<file path="src/rtl/dram_write_master.sv">
// dram_write_master: drains a first-word-fall-through FIFO into DRAM as AXI4 INCR write
// bursts. Only one burst is in flight at a time. A burst never crosses a 4 KB page. The
// write address wraps inside the frame region [DRAM_ADDR_BASE, DRAM_ADDR_BASE+REGION_SIZE).
// Optional feature: define DRAM_WRITE_ERR_CNT_EN to count non-OKAY write responses on
// bresp_err_cnt. When it is undefined, bresp_err_cnt is tied to zero.
module dram_write_master #(
    parameter int unsigned                DRAM_ADDR_WIDTH  = 32,
    parameter logic [DRAM_ADDR_WIDTH-1:0] DRAM_ADDR_BASE   = 32'h8000_0000,
    parameter int unsigned                DRAM_DATA_WIDTH  = 512,
    parameter int unsigned                BURST_LEN        = 16,
    parameter logic [DRAM_ADDR_WIDTH-1:0] REGION_SIZE      = 32'h0100_0000,
    parameter int unsigned                FIFO_COUNT_WIDTH = 10
) (
    input  logic                           dram_ctrl_clk,
    input  logic                           reset_n,
    input  logic [DRAM_DATA_WIDTH-1:0]     fifo_dout,
    input  logic                           fifo_empty,
    input  logic [FIFO_COUNT_WIDTH-1:0]    fifo_count,
    output logic                           fifo_rd_en,
    input  logic                           flush,
    output logic [DRAM_ADDR_WIDTH-1:0]     m_axi_awaddr,
    output logic [7:0]                     m_axi_awlen,
    output logic [2:0]                     m_axi_awsize,
    output logic [1:0]                     m_axi_awburst,
    output logic                           m_axi_awvalid,
    input  logic                           m_axi_awready,
    output logic [DRAM_DATA_WIDTH-1:0]     m_axi_wdata,
    output logic [DRAM_DATA_WIDTH/8-1:0]   m_axi_wstrb,
    output logic                           m_axi_wlast,
    output logic                           m_axi_wvalid,
    input  logic                           m_axi_wready,
    input  logic [1:0]                     m_axi_bresp,
    input  logic                           m_axi_bvalid,
    output logic                           m_axi_bready,
    output logic                           busy,
    output logic [15:0]                    bresp_err_cnt
);

    localparam int unsigned AddrW     = DRAM_ADDR_WIDTH;
    localparam int unsigned BeatBytes = DRAM_DATA_WIDTH / 8;
    localparam int unsigned BeatShift = $clog2(BeatBytes);
    localparam logic [AddrW:0] RegionEnd = {1'b0, DRAM_ADDR_BASE} + {1'b0, REGION_SIZE};
    localparam logic [FIFO_COUNT_WIDTH-1:0] FullCnt = FIFO_COUNT_WIDTH'(BURST_LEN);
    localparam logic [8:0] FullLen = 9'(BURST_LEN);

    typedef enum logic [1:0] {StIdle, StAddr, StData, StResp} state_e;

    state_e             state_q, state_d;
    logic [AddrW-1:0]   cur_addr_q, cur_addr_d;
    logic [8:0]         len_q, len_d;
    logic [7:0]         beat_q, beat_d;
    logic               flush_pending_q, flush_pending_d;
    logic               awvalid_q, awvalid_d;
    logic [7:0]         awlen_q, awlen_d;
    logic               bready_q, bready_d;
    logic               busy_q, busy_d;

    logic               full_avail, cnt_nz, take_full, take_part;
    logic [8:0]         req_len, burst_len;
    logic [12:0]        page_room;
    logic [AddrW:0]     addr_sum;
    logic [AddrW-1:0]   addr_next;
    logic               w_hs, last_beat;

    // Burst sizing: a full burst has priority over a flush drain.
    assign full_avail = (fifo_count >= FullCnt);
    assign cnt_nz     = (fifo_count != '0);
    assign take_full  = (state_q == StIdle) && full_avail;
    // A flush arriving this very cycle counts as pending, so a drain starts without delay.
    assign take_part  = (state_q == StIdle) && !full_avail && cnt_nz
                        && (flush_pending_q || flush);
    // When no full burst is possible, fifo_count is below BURST_LEN and fits in 9 bits.
    assign req_len    = full_avail ? FullLen : 9'(fifo_count);
    // Beats left before the next 4 KB page boundary.
    assign page_room  = (13'd4096 - {1'b0, cur_addr_q[11:0]}) >> BeatShift;
    assign burst_len  = (page_room < {4'b0, req_len}) ? page_room[8:0] : req_len;

    // Address of the next burst. The sum is one bit wider so that the wrap test cannot overflow.
    assign addr_sum  = {1'b0, cur_addr_q} + ((AddrW+1)'(len_q) << BeatShift);
    assign addr_next = (addr_sum >= RegionEnd) ? DRAM_ADDR_BASE : addr_sum[AddrW-1:0];

    // W channel follows the FIFO head directly; an empty FIFO only stalls.
    assign m_axi_wvalid  = (state_q == StData) && !fifo_empty;
    assign w_hs          = m_axi_wvalid && m_axi_wready;
    assign fifo_rd_en    = w_hs;
    assign last_beat     = ({1'b0, beat_q} == (len_q - 9'd1));
    assign m_axi_wlast   = (state_q == StData) && last_beat;
    assign m_axi_wdata   = (state_q == StData) ? fifo_dout : '0;
    assign m_axi_wstrb   = '1;

    assign m_axi_awaddr  = cur_addr_q;
    assign m_axi_awlen   = awlen_q;
    assign m_axi_awsize  = 3'(BeatShift);
    assign m_axi_awburst = 2'b01;
    assign m_axi_awvalid = awvalid_q;
    assign m_axi_bready  = bready_q;
    assign busy          = busy_q;

    // Next-state logic for the burst FSM and its registered outputs.
    always_comb begin
        state_d         = state_q;
        cur_addr_d      = cur_addr_q;
        len_d           = len_q;
        beat_d          = beat_q;
        flush_pending_d = flush_pending_q;
        awvalid_d       = awvalid_q;
        awlen_d         = awlen_q;
        bready_d        = bready_q;

        if (take_part) begin
            flush_pending_d = 1'b0;
        end else if (flush) begin
            flush_pending_d = 1'b1;
        end else if ((state_q == StIdle) && !cnt_nz) begin
            flush_pending_d = 1'b0;
        end

        unique case (state_q)
            StIdle: begin
                if (take_full || take_part) begin
                    state_d   = StAddr;
                    len_d     = burst_len;
                    awlen_d   = 8'(burst_len - 9'd1);
                    awvalid_d = 1'b1;
                end
            end
            StAddr: begin
                if (m_axi_awready) begin
                    awvalid_d = 1'b0;
                    beat_d    = '0;
                    state_d   = StData;
                end
            end
            StData: begin
                if (w_hs) begin
                    if (last_beat) begin
                        state_d  = StResp;
                        bready_d = 1'b1;
                    end else begin
                        beat_d = beat_q + 8'd1;
                    end
                end
            end
            StResp: begin
                if (m_axi_bvalid) begin
                    bready_d   = 1'b0;
                    cur_addr_d = addr_next;
                    state_d    = StIdle;
                end
            end
            default: state_d = StIdle;
        endcase

        busy_d = (state_d != StIdle);
    end

    // State and registered outputs. Reset aborts any burst that is in flight.
    always_ff @(posedge dram_ctrl_clk) begin
        if (!reset_n) begin
            state_q         <= StIdle;
            cur_addr_q      <= DRAM_ADDR_BASE;
            len_q           <= '0;
            beat_q          <= '0;
            flush_pending_q <= 1'b0;
            awvalid_q       <= 1'b0;
            awlen_q         <= '0;
            bready_q        <= 1'b0;
            busy_q          <= 1'b0;
        end else begin
            state_q         <= state_d;
            cur_addr_q      <= cur_addr_d;
            len_q           <= len_d;
            beat_q          <= beat_d;
            flush_pending_q <= flush_pending_d;
            awvalid_q       <= awvalid_d;
            awlen_q         <= awlen_d;
            bready_q        <= bready_d;
            busy_q          <= busy_d;
        end
    end

`ifdef DRAM_WRITE_ERR_CNT_EN
    logic [15:0] err_cnt_q, err_cnt_d;

    // Saturating count of B handshakes that carry a non-OKAY response.
    always_comb begin
        err_cnt_d = err_cnt_q;
        if ((state_q == StResp) && m_axi_bvalid && (m_axi_bresp != 2'b00)
            && (err_cnt_q != 16'hFFFF)) begin
            err_cnt_d = err_cnt_q + 16'd1;
        end
    end

    // Register for the error counter.
    always_ff @(posedge dram_ctrl_clk) begin
        if (!reset_n) begin
            err_cnt_q <= '0;
        end else begin
            err_cnt_q <= err_cnt_d;
        end
    end

    assign bresp_err_cnt = err_cnt_q;
`else
    logic unused_bresp;
    assign unused_bresp  = ^m_axi_bresp;
    assign bresp_err_cnt = 16'h0000;
`endif

endmodule

</file>
<file path="config.mk">
export PLATFORM = asap7
export DESIGN_NAME = dram_write_master
export DESIGN_NICKNAME = d
export VERILOG_FILES = /design/src/rtl/dram_write_master.sv
export SDC_FILE = /design/constraint.sdc
export NUM_CORES = 1
export LEC_CHECK = 0
export BUFFER_PORTS_ARGS = -buffer_cell BUFx2_ASAP7_75t_R
export CAP_MARGIN = 20
export CORE_AREA = 2 2 38.1 38.3
export CORNER = WC
export CTS_CLUSTER_DIAMETER = 25
export CTS_CLUSTER_SIZE = 28
export DETAILED_ROUTE_END_ITERATION = 10
export DIE_AREA = 0 0 40.1 40.3
export GPL_TIMING_DRIVEN = 0
export PLACE_DENSITY = 0.43
export SYNTH_ARGS = -nofsm -noshare
export SYNTH_HDL_FRONTEND = slang
export SYNTH_SLANG_ARGS = --single-unit
</file>
<file path="constraint.sdc">
# times in ps, capacitances in fF
create_clock -name dram_ctrl_clk -period 920 [get_ports dram_ctrl_clk]
set_input_delay 92 -clock dram_ctrl_clk [delete_from_list [all_inputs] [get_ports dram_ctrl_clk]]
set_output_delay 92 -clock dram_ctrl_clk [all_outputs]
set_load 10 [all_outputs]
</file>
==> results of run 1 <==
[where the power goes]
part           switching [uW]  internal, uW
logic                     181          75.8
registers               0.793          52.9
clock network            17.6          24.2
[worst register-to-register path, delay by kind of cell (launching register included)]
kind / cells / stage delay (ps)
DFF: 1 / 76
buffers and inverters: 5 / 208
AOI/OAI and AO/OA: 6 / 319
adders and majority gates: 2 / 105
and+or+nand+nor: 1 / 72
[worst max path at each step]
stage	start	end	slack (ps)	cells past startpoint
2_1_floorplan	m_axi_awaddr[7]	m_axi_awaddr[21]	115	14
3_3_place_gp	m_axi_awaddr[7]	m_axi_awaddr[21]	140	14
3_5_place_dp	m_axi_awaddr[7]	m_axi_awaddr[21]	140	14
4_1_cts	m_axi_awaddr[7]	m_axi_awaddr[21]	135	14
5_1_grt	m_axi_awaddr[7]	m_axi_awaddr[21]	115	14
6_report	m_axi_awaddr[7]	m_axi_awaddr[21]	139	14
[flip-flops by register name, summed over array words and instances (netlist names), 2 cells and up]
signal,flops
state_q,2
len_q,5
m_axi_awlen,5
m_axi_awaddr,26
beat_q,8
[final cells by class]
| type | count | share of cell area [%] |
|---|---|---|
| buffer | 243 | 8.84 |
| clock buffer | 7 | 0.682 |
| clock inverter | 1 | 0.0359 |
| inverter | 53 | 1.14 |
| multi-input combinational | 786 | 36.6 |
| sequential | 50 | 7.18 |
| tap | 333 | 4.78 |
| tie | 91 | 1.96 |
| timing repair buffer | 1079 | 38.7 |
[per-layer routing]
metal  GRT usage, %  up-vias  wire length, um
M6            0.326       16               49
M2             17.4     9117             4550
M7                0        -                1
M1                -     6124                -
M3             15.7     2004             5170
M4             9.05      693             2570
M5             8.26       22             2080
[layout by cell type (no fill, tap or decap), types with 13 or more instances in the layout]
cell type and instances:
AND3x1_ASAP7_75t_R 533, OR4x1_ASAP7_75t_R 17, INVx1_ASAP7_75t_R 53, TIELOx1_ASAP7_75t_R 24, OA21x2_ASAP7_75t_R 19, BUFx2_ASAP7_75t_R 1319
AO21x1_ASAP7_75t_R 27, OA211x2_ASAP7_75t_R 14, NAND2x1_ASAP7_75t_R 13, NOR2x1_ASAP7_75t_R 14, DFFHQNx1_ASAP7_75t_R 50, XNOR2x2_ASAP7_75t_R 19
AND2x2_ASAP7_75t_R 26, OR3x1_ASAP7_75t_R 29, TIEHIx1_ASAP7_75t_R 67, OAI21x1_ASAP7_75t_R 19
[cells by family after synthesis]
group / count (synthesis) / share of synthesized area [%]
simple gates: 654 / 53.1
buf+inv: 296 / 18.5
compound gates: 101 / 10.5
flops: 50 / 13.3
xor+xnor: 25 / 3.67
fa+ha+maj: 6 / 0.787
other cells: 2 / 0.0800
[metrics by stage]
stage	cell area, um^2	total power, uW	setup WS [ps]	util [%]	instances
floorplan	113	230	115	-	1223
global placement	202	315	140	15.6	2635
detailed placement	202	315	140	15.6	2635
CTS	203	357	135	15.7	2643
global route	203	366	115	15.7	2643
finish	203	355	139	15.7	2643
==> run summary, run 1 <==
Run status: complete, no violations
Final worst path period need: 781 ps
Endpoint of the worst hold path: flush_pending_q
Root Driver: BUFx8_ASAP7_75t_R
Clock latency reported for the late side of the worst-skew pair: 73 ps
Cell Pwr Density: 1750 nW/um^2
Clock transition at path regs: 29 ps
Postcts setup bufs: 0
Footprint of the flip-flops and latches: 14.6 um^2
Top_reg_cell synth: DFFHQNx1_ASAP7_75t_R
Layout filler cell count: 5814
Relative slew margins: 54.8%
Sequential element share of the synthesized area: 13.3%
Synthesized netlist cell count: 1134
Leakage: 3.22 uW
Resized Gates After CTS: 0
Final max-slew violation count: 0
Endpoint of the worst register-to-register path: m_axi_awaddr[21]
Global-route total usage across every layer: 10.0%
Area of the multi-input gates: 74.4 um^2
Worst setup SP type: flip-flop
Setup Crit Path Kind: reg -> reg
Largest net degree at the start of global routing: 16
Row Count: 133
RSZ-0062 raised after global routing: false
Area added between synthesis and finish: 85.7%
CP max-delay cell: DFFHQNx1_ASAP7_75t_R
Post-synthesis async set-or-reset flop share: 0%
Number of buffers between clock root and the deepest sink: 2
Synthesis-stage register bit count: 50
First-pass detailed-route iteration total: 4
Endpoint class of the critical path: flip-flop
Die boundary height: 40.3 um
Critical Path, Cell by Cell: BUFx2, INVx1, FAx1, MAJx2, OA21x2, BUFx2, OR4x1, OA222x2, OA211x2, AO32x1, OA21x2, BUFx6f, OA211x2, BUFx6f
Routed via count: 17976
Biggest area contributors in the synthesized netlist: AND3x1_ASAP7_75t_R 43%, BUFx2_ASAP7_75t_R 16%, DFFHQNx1_ASAP7_75t_R 13%
First-pass GRT wire length: 17400 um
Vias in the first global route: 15549
Worst VDD drop: 0.000651 V
Max cap viols: 0
Crit path max-delay family: compound AO/OA/AOI/OAI gates
Chip Width: 40.1 um
Average detailed-routed wire length per instance: 5.46 um
Count of antenna diodes in the layout: 0
Top post-synthesis cells by count: 533 x AND3x1_ASAP7_75t_R, 239 x BUFx2_ASAP7_75t_R, 53 x INVx1_ASAP7_75t_R
Final critical-path share of the clock period: 84.9%
Fraction of final layout cells sized beyond drive strength 1: 62.3%
Core region area: 1290 um^2
Clock Skews: 5.40 ps
IO Count: 1174
Full die area: 1620 um^2
Crit path buffers/inverters: 5
Final count of negative-setup-slack endpoints: 0
Average vias per placed instance: 6.80
Antenna viol nets, final: 0
Violation count after the first detailed-routing iteration: 310
CTS H-Tree Depth: 2
Hold Fails Final Rpt: 0
Clock buffers created by TritonCTS: 5
Post-synth top area share: 42.7%
Cell type with the highest aggregate area in the netlist: AND3x1_ASAP7_75t_R
Global placer's final weighted congestion: 0.733
Final TNS setup: 0 ps
Post-synthesis instance area: 109 um^2
Worst stage delay on the critical path: 76 ps
Count of cell types in the netlist: 39
Number of cells on the worst reg-to-reg path: 14
Sum of overflow across all layers after global routing: 0
Synthesis warning total: 1
Critical path required time: 990 ps
Mean instance size in the synthesized netlist: 0.0964 um^2
Worst min-delay path startpoint: flush
CP max FO: 10
Net total in the final layout: 2841
I/O Buffers: 1079
Count of unresolved DRC violations after routing: 0
Max Clk Rate: 1280 MHz
Total routed wirelength: 14400 um
TritonCTS sink count: 50
Minimum setup slack among reg-to-reg paths: 139 ps
Hold-critical path depth: 4
CTS hold repair buffers: 0
Beginning of the worst register-to-register path: m_axi_awaddr[7]
Actual transition at the worst max-transition pin: 145 ps
Hold Path Class: in -> reg
Estimated wirelength of the detail-placed design: 13400 um
Arr. time, crit path: 851 ps
Most instantiated library cell after synthesis: AND3x1_ASAP7_75t_R
TritonCTS clock tree: done
Hold Worst Slack: 79.0 ps
Starting utilization of the core area: 8.45%
(Power assumes the default switching activity.)
==> inputs of run 2 (changes only) <==
==> constraint.sdc (replaced) <==
# times in ps, capacitances in fF
create_clock -name dram_ctrl_clk -period 740 [get_ports dram_ctrl_clk]
set_input_delay 74 -clock dram_ctrl_clk [delete_from_list [all_inputs] [get_ports dram_ctrl_clk]]
set_output_delay 74 -clock dram_ctrl_clk [all_outputs]
set_load 10 [all_outputs]
==> run 2 against run 1 <==
Worst hold slack got worse by 17 ps. Design area is 0.22% higher. Combinational power is 25% higher. Total power up 25%. Die area did not move. Sequential share of layout area about the same. Clock skew is 0.79 ps lower. First-iteration DRC count grew 1.6%. Register-to-register slack worse by 100 ps. Global-route usage rose by 0.32 points. Worst setup slack lost 100 ps. Clock power grew 26%.
==> run summary, run 2 (synthesis results as in run 1) <==
Clock transition at path regs: 29 ps (about the same)
Layout filler cell count: 5885 (+1.2%)
Estimated wirelength of the detail-placed design: 13900 um (+3.4%)
CP max-delay cell: DFFHQNx1_ASAP7_75t_R
Setup Crit Path Kind: reg -> reg
Relative slew margins: 58.7% (+3.9 points)
RSZ-0062 raised after global routing: false
Global-route total usage across every layer: 10.3% (+0.32 points)
Worst VDD drop: 0.000904 V (+39%)
Max cap viols: 0 (unchanged)
First-pass GRT wire length: 17900 um (+2.9%)
Final standard cell area without fillers: 203 um^2 (+0.22%)
Clock buffers created by TritonCTS: 5 (unchanged)
Area of the multi-input gates: 74.4 um^2 (unchanged)
Actual transition at the worst max-transition pin: 132 ps (-12.6 ps)
Row Count: 133 (unchanged)
Starting utilization of the core area: 8.45% (unchanged)
Worst stage delay on the critical path: 86 ps (+9 ps)
Crit path max-delay family: compound AO/OA/AOI/OAI gates
Endpoint of the worst register-to-register path: m_axi_awaddr[21]
Die boundary height: 40.3 um (unchanged)
Antenna viol nets, final: 0 (unchanged)
Core region area: 1290 um^2 (unchanged)
CTS hold repair buffers: 0 (unchanged)
CP max FO: 10 (unchanged)
Net total in the final layout: 2844 (+0.11%)
Flip-flop count of the largest register, all copies and words added: 26 (unchanged)
Violation count after the first detailed-routing iteration: 315 (+1.6%)
Arr. time, crit path: 769 ps (-82 ps)
Full die area: 1620 um^2 (unchanged)
TritonCTS sink count: 50 (unchanged)
Total routed wirelength: 14800 um (+3.0%)
Endpoint class of the critical path: flip-flop
Chip Width: 40.1 um (unchanged)
Count of antenna diodes in the layout: 0 (unchanged)
Detail Route M4 WL: 2680 um (+4.2%)
Max Clk Rate: 1430 MHz (+11%)
Final critical-path share of the clock period: 94.7% (+9.8 points)
First-pass detailed-route iteration total: 4 (unchanged)
Internal Power: 190 uW (+25%)
Count of unresolved DRC violations after routing: 0 (unchanged)
Endpoint of the worst hold path: flush_pending_q
Most frequent cells in the layout: 1318 x BUFx2_ASAP7_75t_R, 533 x AND3x1_ASAP7_75t_R, 67 x TIEHIx1_ASAP7_75t_R, 52 x INVx1_ASAP7_75t_R, 50 x DFFHQNx1_ASAP7_75t_R
Global placer's final weighted congestion: 0.740 (+1.0%)
Run status: complete, no violations
Net Sw Frac: 56.3% (+0.28 points)
Clock latency reported for the late side of the worst-skew pair: 72 ps (about the same)
Cell Pwr Density: 2180 nW/um^2 (+25%)
Reg power frac: 15.0% (-0.2 points)
Routed length on M3: 5010 um (-3.1%)
IO Count: 1174 (unchanged)
Critical Path, Cell by Cell: BUFx6f, NOR2x1, FAx1, MAJx2, OA21x2, OR4x1, OA222x2, OA211x2, AO32x1, OA21x2, BUFx6f, OA211x2, BUFx6f
Area added between synthesis and finish: 86.2%
Fraction of final layout cells sized beyond drive strength 1: 62.4% (+0.092 points)
Hold Path Class: in -> reg
Final max-slew violation count: 0 (unchanged)
Clock Skews: 4.61 ps (-0.791 ps)
Vias in the first global route: 15778 (+1.5%)
Number of buffers between clock root and the deepest sink: 2 (unchanged)
Sum of overflow across all layers after global routing: 0 (unchanged)
Most used cell, CP: BUFx6f_ASAP7_75t_R
Final TNS setup: 0 ps (unchanged)
Beginning of the worst register-to-register path: m_axi_awaddr[6]
Root Driver: BUFx8_ASAP7_75t_R
Routed via count: 18030 (+0.30%)
Switching power of the nets: 250 uW (+25%)
Number of cells on the worst reg-to-reg path: 13 (-1)
Worst min-delay path startpoint: flush
Hold Fails Final Rpt: 0 (unchanged)
TritonCTS clock tree: done
Wire length the detailed router placed on M2: 4710 um (+3.7%)
Crit path buffers/inverters: 3 (-2)
Hold-critical path depth: 4 (unchanged)
Minimum setup slack among reg-to-reg paths: 39 ps (-100 ps)
I/O Buffers: 1079 (unchanged)
Largest net degree at the start of global routing: 16 (unchanged)
Worst setup SP type: flip-flop
Most frequent standard cell in the layout excluding fill and tap cells: BUFx2_ASAP7_75t_R
Footprint of the flip-flops and latches: 14.6 um^2 (unchanged)
Critical path required time: 808 ps (-181 ps)
Final worst path period need: 701 ps (-80.3 ps)
Post-detailed-placement cell area: 202 um^2 (about the same)
Leakage: 3.24 uW (+0.44%)
CTS H-Tree Depth: 2 (unchanged)
Combinational fraction of design power: 73.1% (about the same)
Final count of negative-setup-slack endpoints: 0 (unchanged)
Clock share of power: 11.9% (about the same)
Average detailed-routed wire length per instance: 5.61 um (+2.9%)
Average vias per placed instance: 6.81 (+0.19%)
[run 2: layer usage]
layer  global-route usage [%]  vias to the layer above
M7                          0                        -
M6                      0.746                        6
M5                       9.30                       32
M4                       9.55                      668
M3                       15.2                     2004
M2                       18.1                     9190
M1                          -                     6130
[run 2: layout make-up]
type / instances / share of cell area [%]
Tie cell: 91 / 1.96
Clock buffer: 7 / 0.681
Inverter: 53 / 1.15
Clock inverter: 1 / 0.0358
Multi-Input combinational cell: 786 / 36.6
Tap cell: 333 / 4.77
Buffer: 242 / 8.89
Timing Repair Buffer: 1083 / 38.8
Sequential cell: 50 / 7.17
[run 2: power by group through the flow]
stage	clock network, uW	registers [uW]	logic, uW
detailed placement	0	69.2	324
floorplan	0	69.0	217
CTS	53.6	66.7	325
global placement	0	69.2	323
finish	52.7	66.7	324
global route	55.6	66.8	334
[run 2: worst max path at each step]
stage	endpoint	start	cells after the start	slack, ps
2_1_floorplan	m_axi_awaddr[21]	m_axi_awaddr[7]	14	7
3_3_place_gp	m_axi_awaddr[21]	len_q[1]	13	-25
3_5_place_dp	m_axi_awaddr[21]	len_q[1]	13	-27
4_1_cts	m_axi_wdata[350]	state_q[1]	7	10
5_1_grt	m_axi_wdata[350]	state_q[1]	7	11
6_report	m_axi_awaddr[21]	m_axi_awaddr[6]	13	39
[run 2: timing repair]
action	4_1_cts	5_1_grt
setup endpoints to repair	10	5
setup buffers	3	1
gates resized for setup	6	2
pin swaps	2	2
[run 2: through the flow]
step / total power (uW) / hold WS [ps] / utilization, % / instances / worst slack [ps]
floorplan: 286 / 99.8 / - / 1223 / 6.83
global placement: 393 / 102 / 15.6 / 2635 / -24.9
detailed placement: 393 / 103 / 15.6 / 2635 / -27.1
CTS: 445 / 60.3 / 15.7 / 2646 / 9.75
global route: 457 / 61.2 / 15.7 / 2646 / 11.2
finish: 444 / 62.5 / 15.7 / 2646 / 39.0
[run 2: worst register-to-register path, stage delays in order, from the launching register on]
cell and delay (ps):
DFFHQNx1_ASAP7_75t_R 86, BUFx6f_ASAP7_75t_R 42, NOR2x1_ASAP7_75t_R 23, FAx1_ASAP7_75t_R 38
MAJx2_ASAP7_75t_R 56, OA21x2_ASAP7_75t_R 57, OR4x1_ASAP7_75t_R 75, OA222x2_ASAP7_75t_R 49
OA211x2_ASAP7_75t_R 55, AO32x1_ASAP7_75t_R 51, OA21x2_ASAP7_75t_R 44, BUFx6f_ASAP7_75t_R 34
OA211x2_ASAP7_75t_R 61, BUFx6f_ASAP7_75t_R 27
==> inputs of run 3 (changes only) <==
--- a/config.mk
+++ b/config.mk
@@ -7,12 +7,12 @@
 export LEC_CHECK = 0
 export BUFFER_PORTS_ARGS = -buffer_cell BUFx2_ASAP7_75t_R
 export CAP_MARGIN = 20
-export CORE_AREA = 2 2 38.1 38.3
+export CORE_AREA = 2 2 38.6 38.8
 export CORNER = WC
 export CTS_CLUSTER_DIAMETER = 25
 export CTS_CLUSTER_SIZE = 28
 export DETAILED_ROUTE_END_ITERATION = 10
-export DIE_AREA = 0 0 40.1 40.3
+export DIE_AREA = 0 0 40.6 40.8
 export GPL_TIMING_DRIVEN = 0
 export PLACE_DENSITY = 0.43
 export SYNTH_ARGS = -nofsm -noshare
==> run 3 against run 2 <==
Clock skew decreased by 0.47 ps. Worst hold slack worse by 1.0 ps. First-iteration DRC count up 11%. Critical endpoint unchanged.
==> run summary, run 3 (synthesis results as in run 1) <==
Run status: complete, no violations
Count of unresolved DRC violations after routing: 0 (unchanged)
Critical path required time: 809 ps (about the same)
Net Sw Frac: 56.2% (-0.18 points)
I/O Buffers: 1079 (unchanged)
CP max-delay cell: DFFHQNx1_ASAP7_75t_R
Crit path max-delay family: compound AO/OA/AOI/OAI gates
Fraction of final layout cells sized beyond drive strength 1: 62.4% (about the same)
Clock transition at path regs: 28 ps (about the same)
Setup Crit Path Kind: reg -> reg
Global-route total usage across every layer: 10.0% (-0.29 points)
Row Count: 135 (+1.5%)
Area added between synthesis and finish: 86.4%
Max Clk Rate: 1390 MHz (-2.8%)
First-pass GRT wire length: 17800 um (-0.67%)
Average detailed-routed wire length per instance: 5.57 um (-0.69%)
Post-detailed-placement cell area: 202 um^2 (about the same)
Share of the core filled with cells: 15.3% (-0.42 points)
Clock buffers created by TritonCTS: 5 (unchanged)
Clock share of power: 11.8% (about the same)
Hold Worst Slack: 61.4 ps (-1.03 ps)
Crit path buffers/inverters: 4 (+1)
Reg power frac: 15.1% (about the same)
Clock latency reported for the late side of the worst-skew pair: 72 ps (about the same)
Core region area: 1330 um^2 (+2.9%)
IO Count: 1174 (unchanged)
Number of buffers between clock root and the deepest sink: 2 (unchanged)
Full die area: 1660 um^2 (+2.5%)
Combinational fraction of design power: 73.1% (about the same)
Arr. time, crit path: 791 ps (+21 ps)
Final count of negative-setup-slack endpoints: 0 (unchanged)
Final standard cell area without fillers: 204 um^2 (+0.11%)
TritonCTS clock tree: done
Vias in the first global route: 15705 (-0.46%)
Worst stage delay on the critical path: 81 ps (-4 ps)
Final max-slew violation count: 0 (unchanged)
Starting utilization of the core area: 8.21% (-0.24 points)
Most frequent cells in the layout: 1321 x BUFx2_ASAP7_75t_R, 533 x AND3x1_ASAP7_75t_R, 67 x TIEHIx1_ASAP7_75t_R, 52 x INVx1_ASAP7_75t_R, 50 x DFFHQNx1_ASAP7_75t_R
Critical Path, Cell by Cell: BUFx4f, NOR2x1, FAx1, MAJx2, OA21x2, BUFx2, OR4x1, OA222x2, OA211x2, AO32x1, OA21x2, BUFx6f, OA211x2, BUFx6f
CTS H-Tree Depth: 2 (unchanged)
Flip-flop count of the largest register, all copies and words added: 26 (unchanged)
Count of antenna diodes in the layout: 0 (unchanged)
Switching power of the nets: 248 uW (-0.80%)
Chip Width: 40.6 um (+1.2%)
Worst setup SP type: flip-flop
CP max FO: 10 (unchanged)
Root Driver: BUFx8_ASAP7_75t_R
Max cap viols: 0 (unchanged)
Hold Path Class: in -> reg
Cell Pwr Density: 2170 nW/um^2 (-0.59%)
Antenna viol nets, final: 0 (unchanged)
Leakage: 3.24 uW (about the same)
Routed via count: 17861 (-0.94%)
Internal Power: 190 uW (about the same)
Post-Place Worst Slack: -22.4 ps (+4.64 ps)
Final worst path period need: 721 ps (+20.4 ps)
Die boundary height: 40.8 um (+1.2%)
Post-route worst setup slack: 18.6 ps (-20.4 ps)
Clock Skews: 4.14 ps (-0.466 ps)
Total routed wirelength: 14800 um (-0.42%)
Endpoint class of the critical path: flip-flop
Net total in the final layout: 2846 (+0.070%)
Final critical-path share of the clock period: 97.5% (+2.8 points)
Average vias per placed instance: 6.73 (-1.2%)
Final TNS setup: 0 ps (unchanged)
TritonCTS sink count: 50 (unchanged)
Most frequent standard cell in the layout excluding fill and tap cells: BUFx2_ASAP7_75t_R
Sum of overflow across all layers after global routing: 0 (unchanged)
First-pass detailed-route iteration total: 4 (unchanged)
Relative slew margins: 56.6% (-2.1 points)
Largest net degree at the start of global routing: 16 (unchanged)
Worst VDD drop: 0.000766 V (-15%)
Violation count after the first detailed-routing iteration: 351 (+11%)
CTS hold repair buffers: 0 (unchanged)
Hold Fails Final Rpt: 0 (unchanged)
Estimated wirelength of the detail-placed design: 13700 um (-0.99%)
Global placer's final weighted congestion: 0.767 (+3.7%)
Actual transition at the worst max-transition pin: 139 ps (+6.88 ps)
run 3: changes by cell type in the layout (fill, tap and decap cells not counted), sizes merged:
cell / before / now
BUF: 1332 / 1334
run 3: final cells by class:
type / instances / area (um^2)
tie cells: 91 / 3.98
well taps: 338 / 9.86
clock buffers: 7 / 1.39
plain buffers: 243 / 18.1
repair buffers: 1084 / 79.0
fillers: 6008 / 1130
inverters: 53 / 2.35
flip-flops and latches: 50 / 14.6
clock inverters: 1 / 0.0729
multi-input cells: 786 / 74.4
run 3: worst paths after layout:
check / from / endpoint / slack [ps] / cells past startpoint
hold / removal: flush / flush_pending_q / 61 / 4
setup / recovery: len_q[0] / m_axi_awaddr[21] / 19 / 14
setup reg to reg: len_q[0] / m_axi_awaddr[21] / 19 / 14
hold reg to reg: m_axi_awlen[7] / m_axi_awlen[7] / 101 / 2
run 3: stage by stage:
stage / total power (uW) / std cells
finish: 442 / 2653
global placement: 391 / 2640
global route: 455 / 2653
detailed placement: 392 / 2640
CTS: 444 / 2651
floorplan: 286 / 1223
run 3: worst reg2reg max path: stages, from the launching register on:
cell	delay, ps
DFFHQNx1_ASAP7_75t_R	81
BUFx4f_ASAP7_75t_R	44
NOR2x1_ASAP7_75t_R	27
FAx1_ASAP7_75t_R	36
MAJx2_ASAP7_75t_R	54
OA21x2_ASAP7_75t_R	38
BUFx2_ASAP7_75t_R	45
OR4x1_ASAP7_75t_R	70
OA222x2_ASAP7_75t_R	49
OA211x2_ASAP7_75t_R	55
AO32x1_ASAP7_75t_R	51
OA21x2_ASAP7_75t_R	43
BUFx6f_ASAP7_75t_R	34
OA211x2_ASAP7_75t_R	64
BUFx6f_ASAP7_75t_R	27
run 3: repair_timing:
| item | in CTS | in global routing |
|---|---|---|
| setup buffers | 3 | 2 |
| pin swaps | 2 | 2 |
| endpoints found under the setup margin | 9 | 1 |
| resized for setup | 4 | 2 |
run 3: power groups by stage:
stage | Clock, uW | Combinational (uW) | Sequential, uW
after floorplan | 0 | 217 | 69.0
after global placement | 0 | 322 | 69.2
after detailed placement | 0 | 323 | 69.2
after CTS | 53.2 | 324 | 66.7
after global routing | 55.2 | 333 | 66.8
final | 52.2 | 323 | 66.7
run 3: per-layer routing:
| metal | wire [um] | vias up | track usage (%) | share of wire [%] |
|---|---|---|---|---|
| M1 | - | 6134 | - | - |
| M2 | 4580 | 9052 | 17.3 | 31 |
| M3 | 4850 | 1982 | 14.3 | 33 |
| M4 | 2830 | 673 | 9.83 | 19 |
| M5 | 2500 | 12 | 9.80 | 17 |
| M6 | 40 | 8 | 0.259 | 0.27 |
| M7 | 1 | - | 0 | 0.0068 |
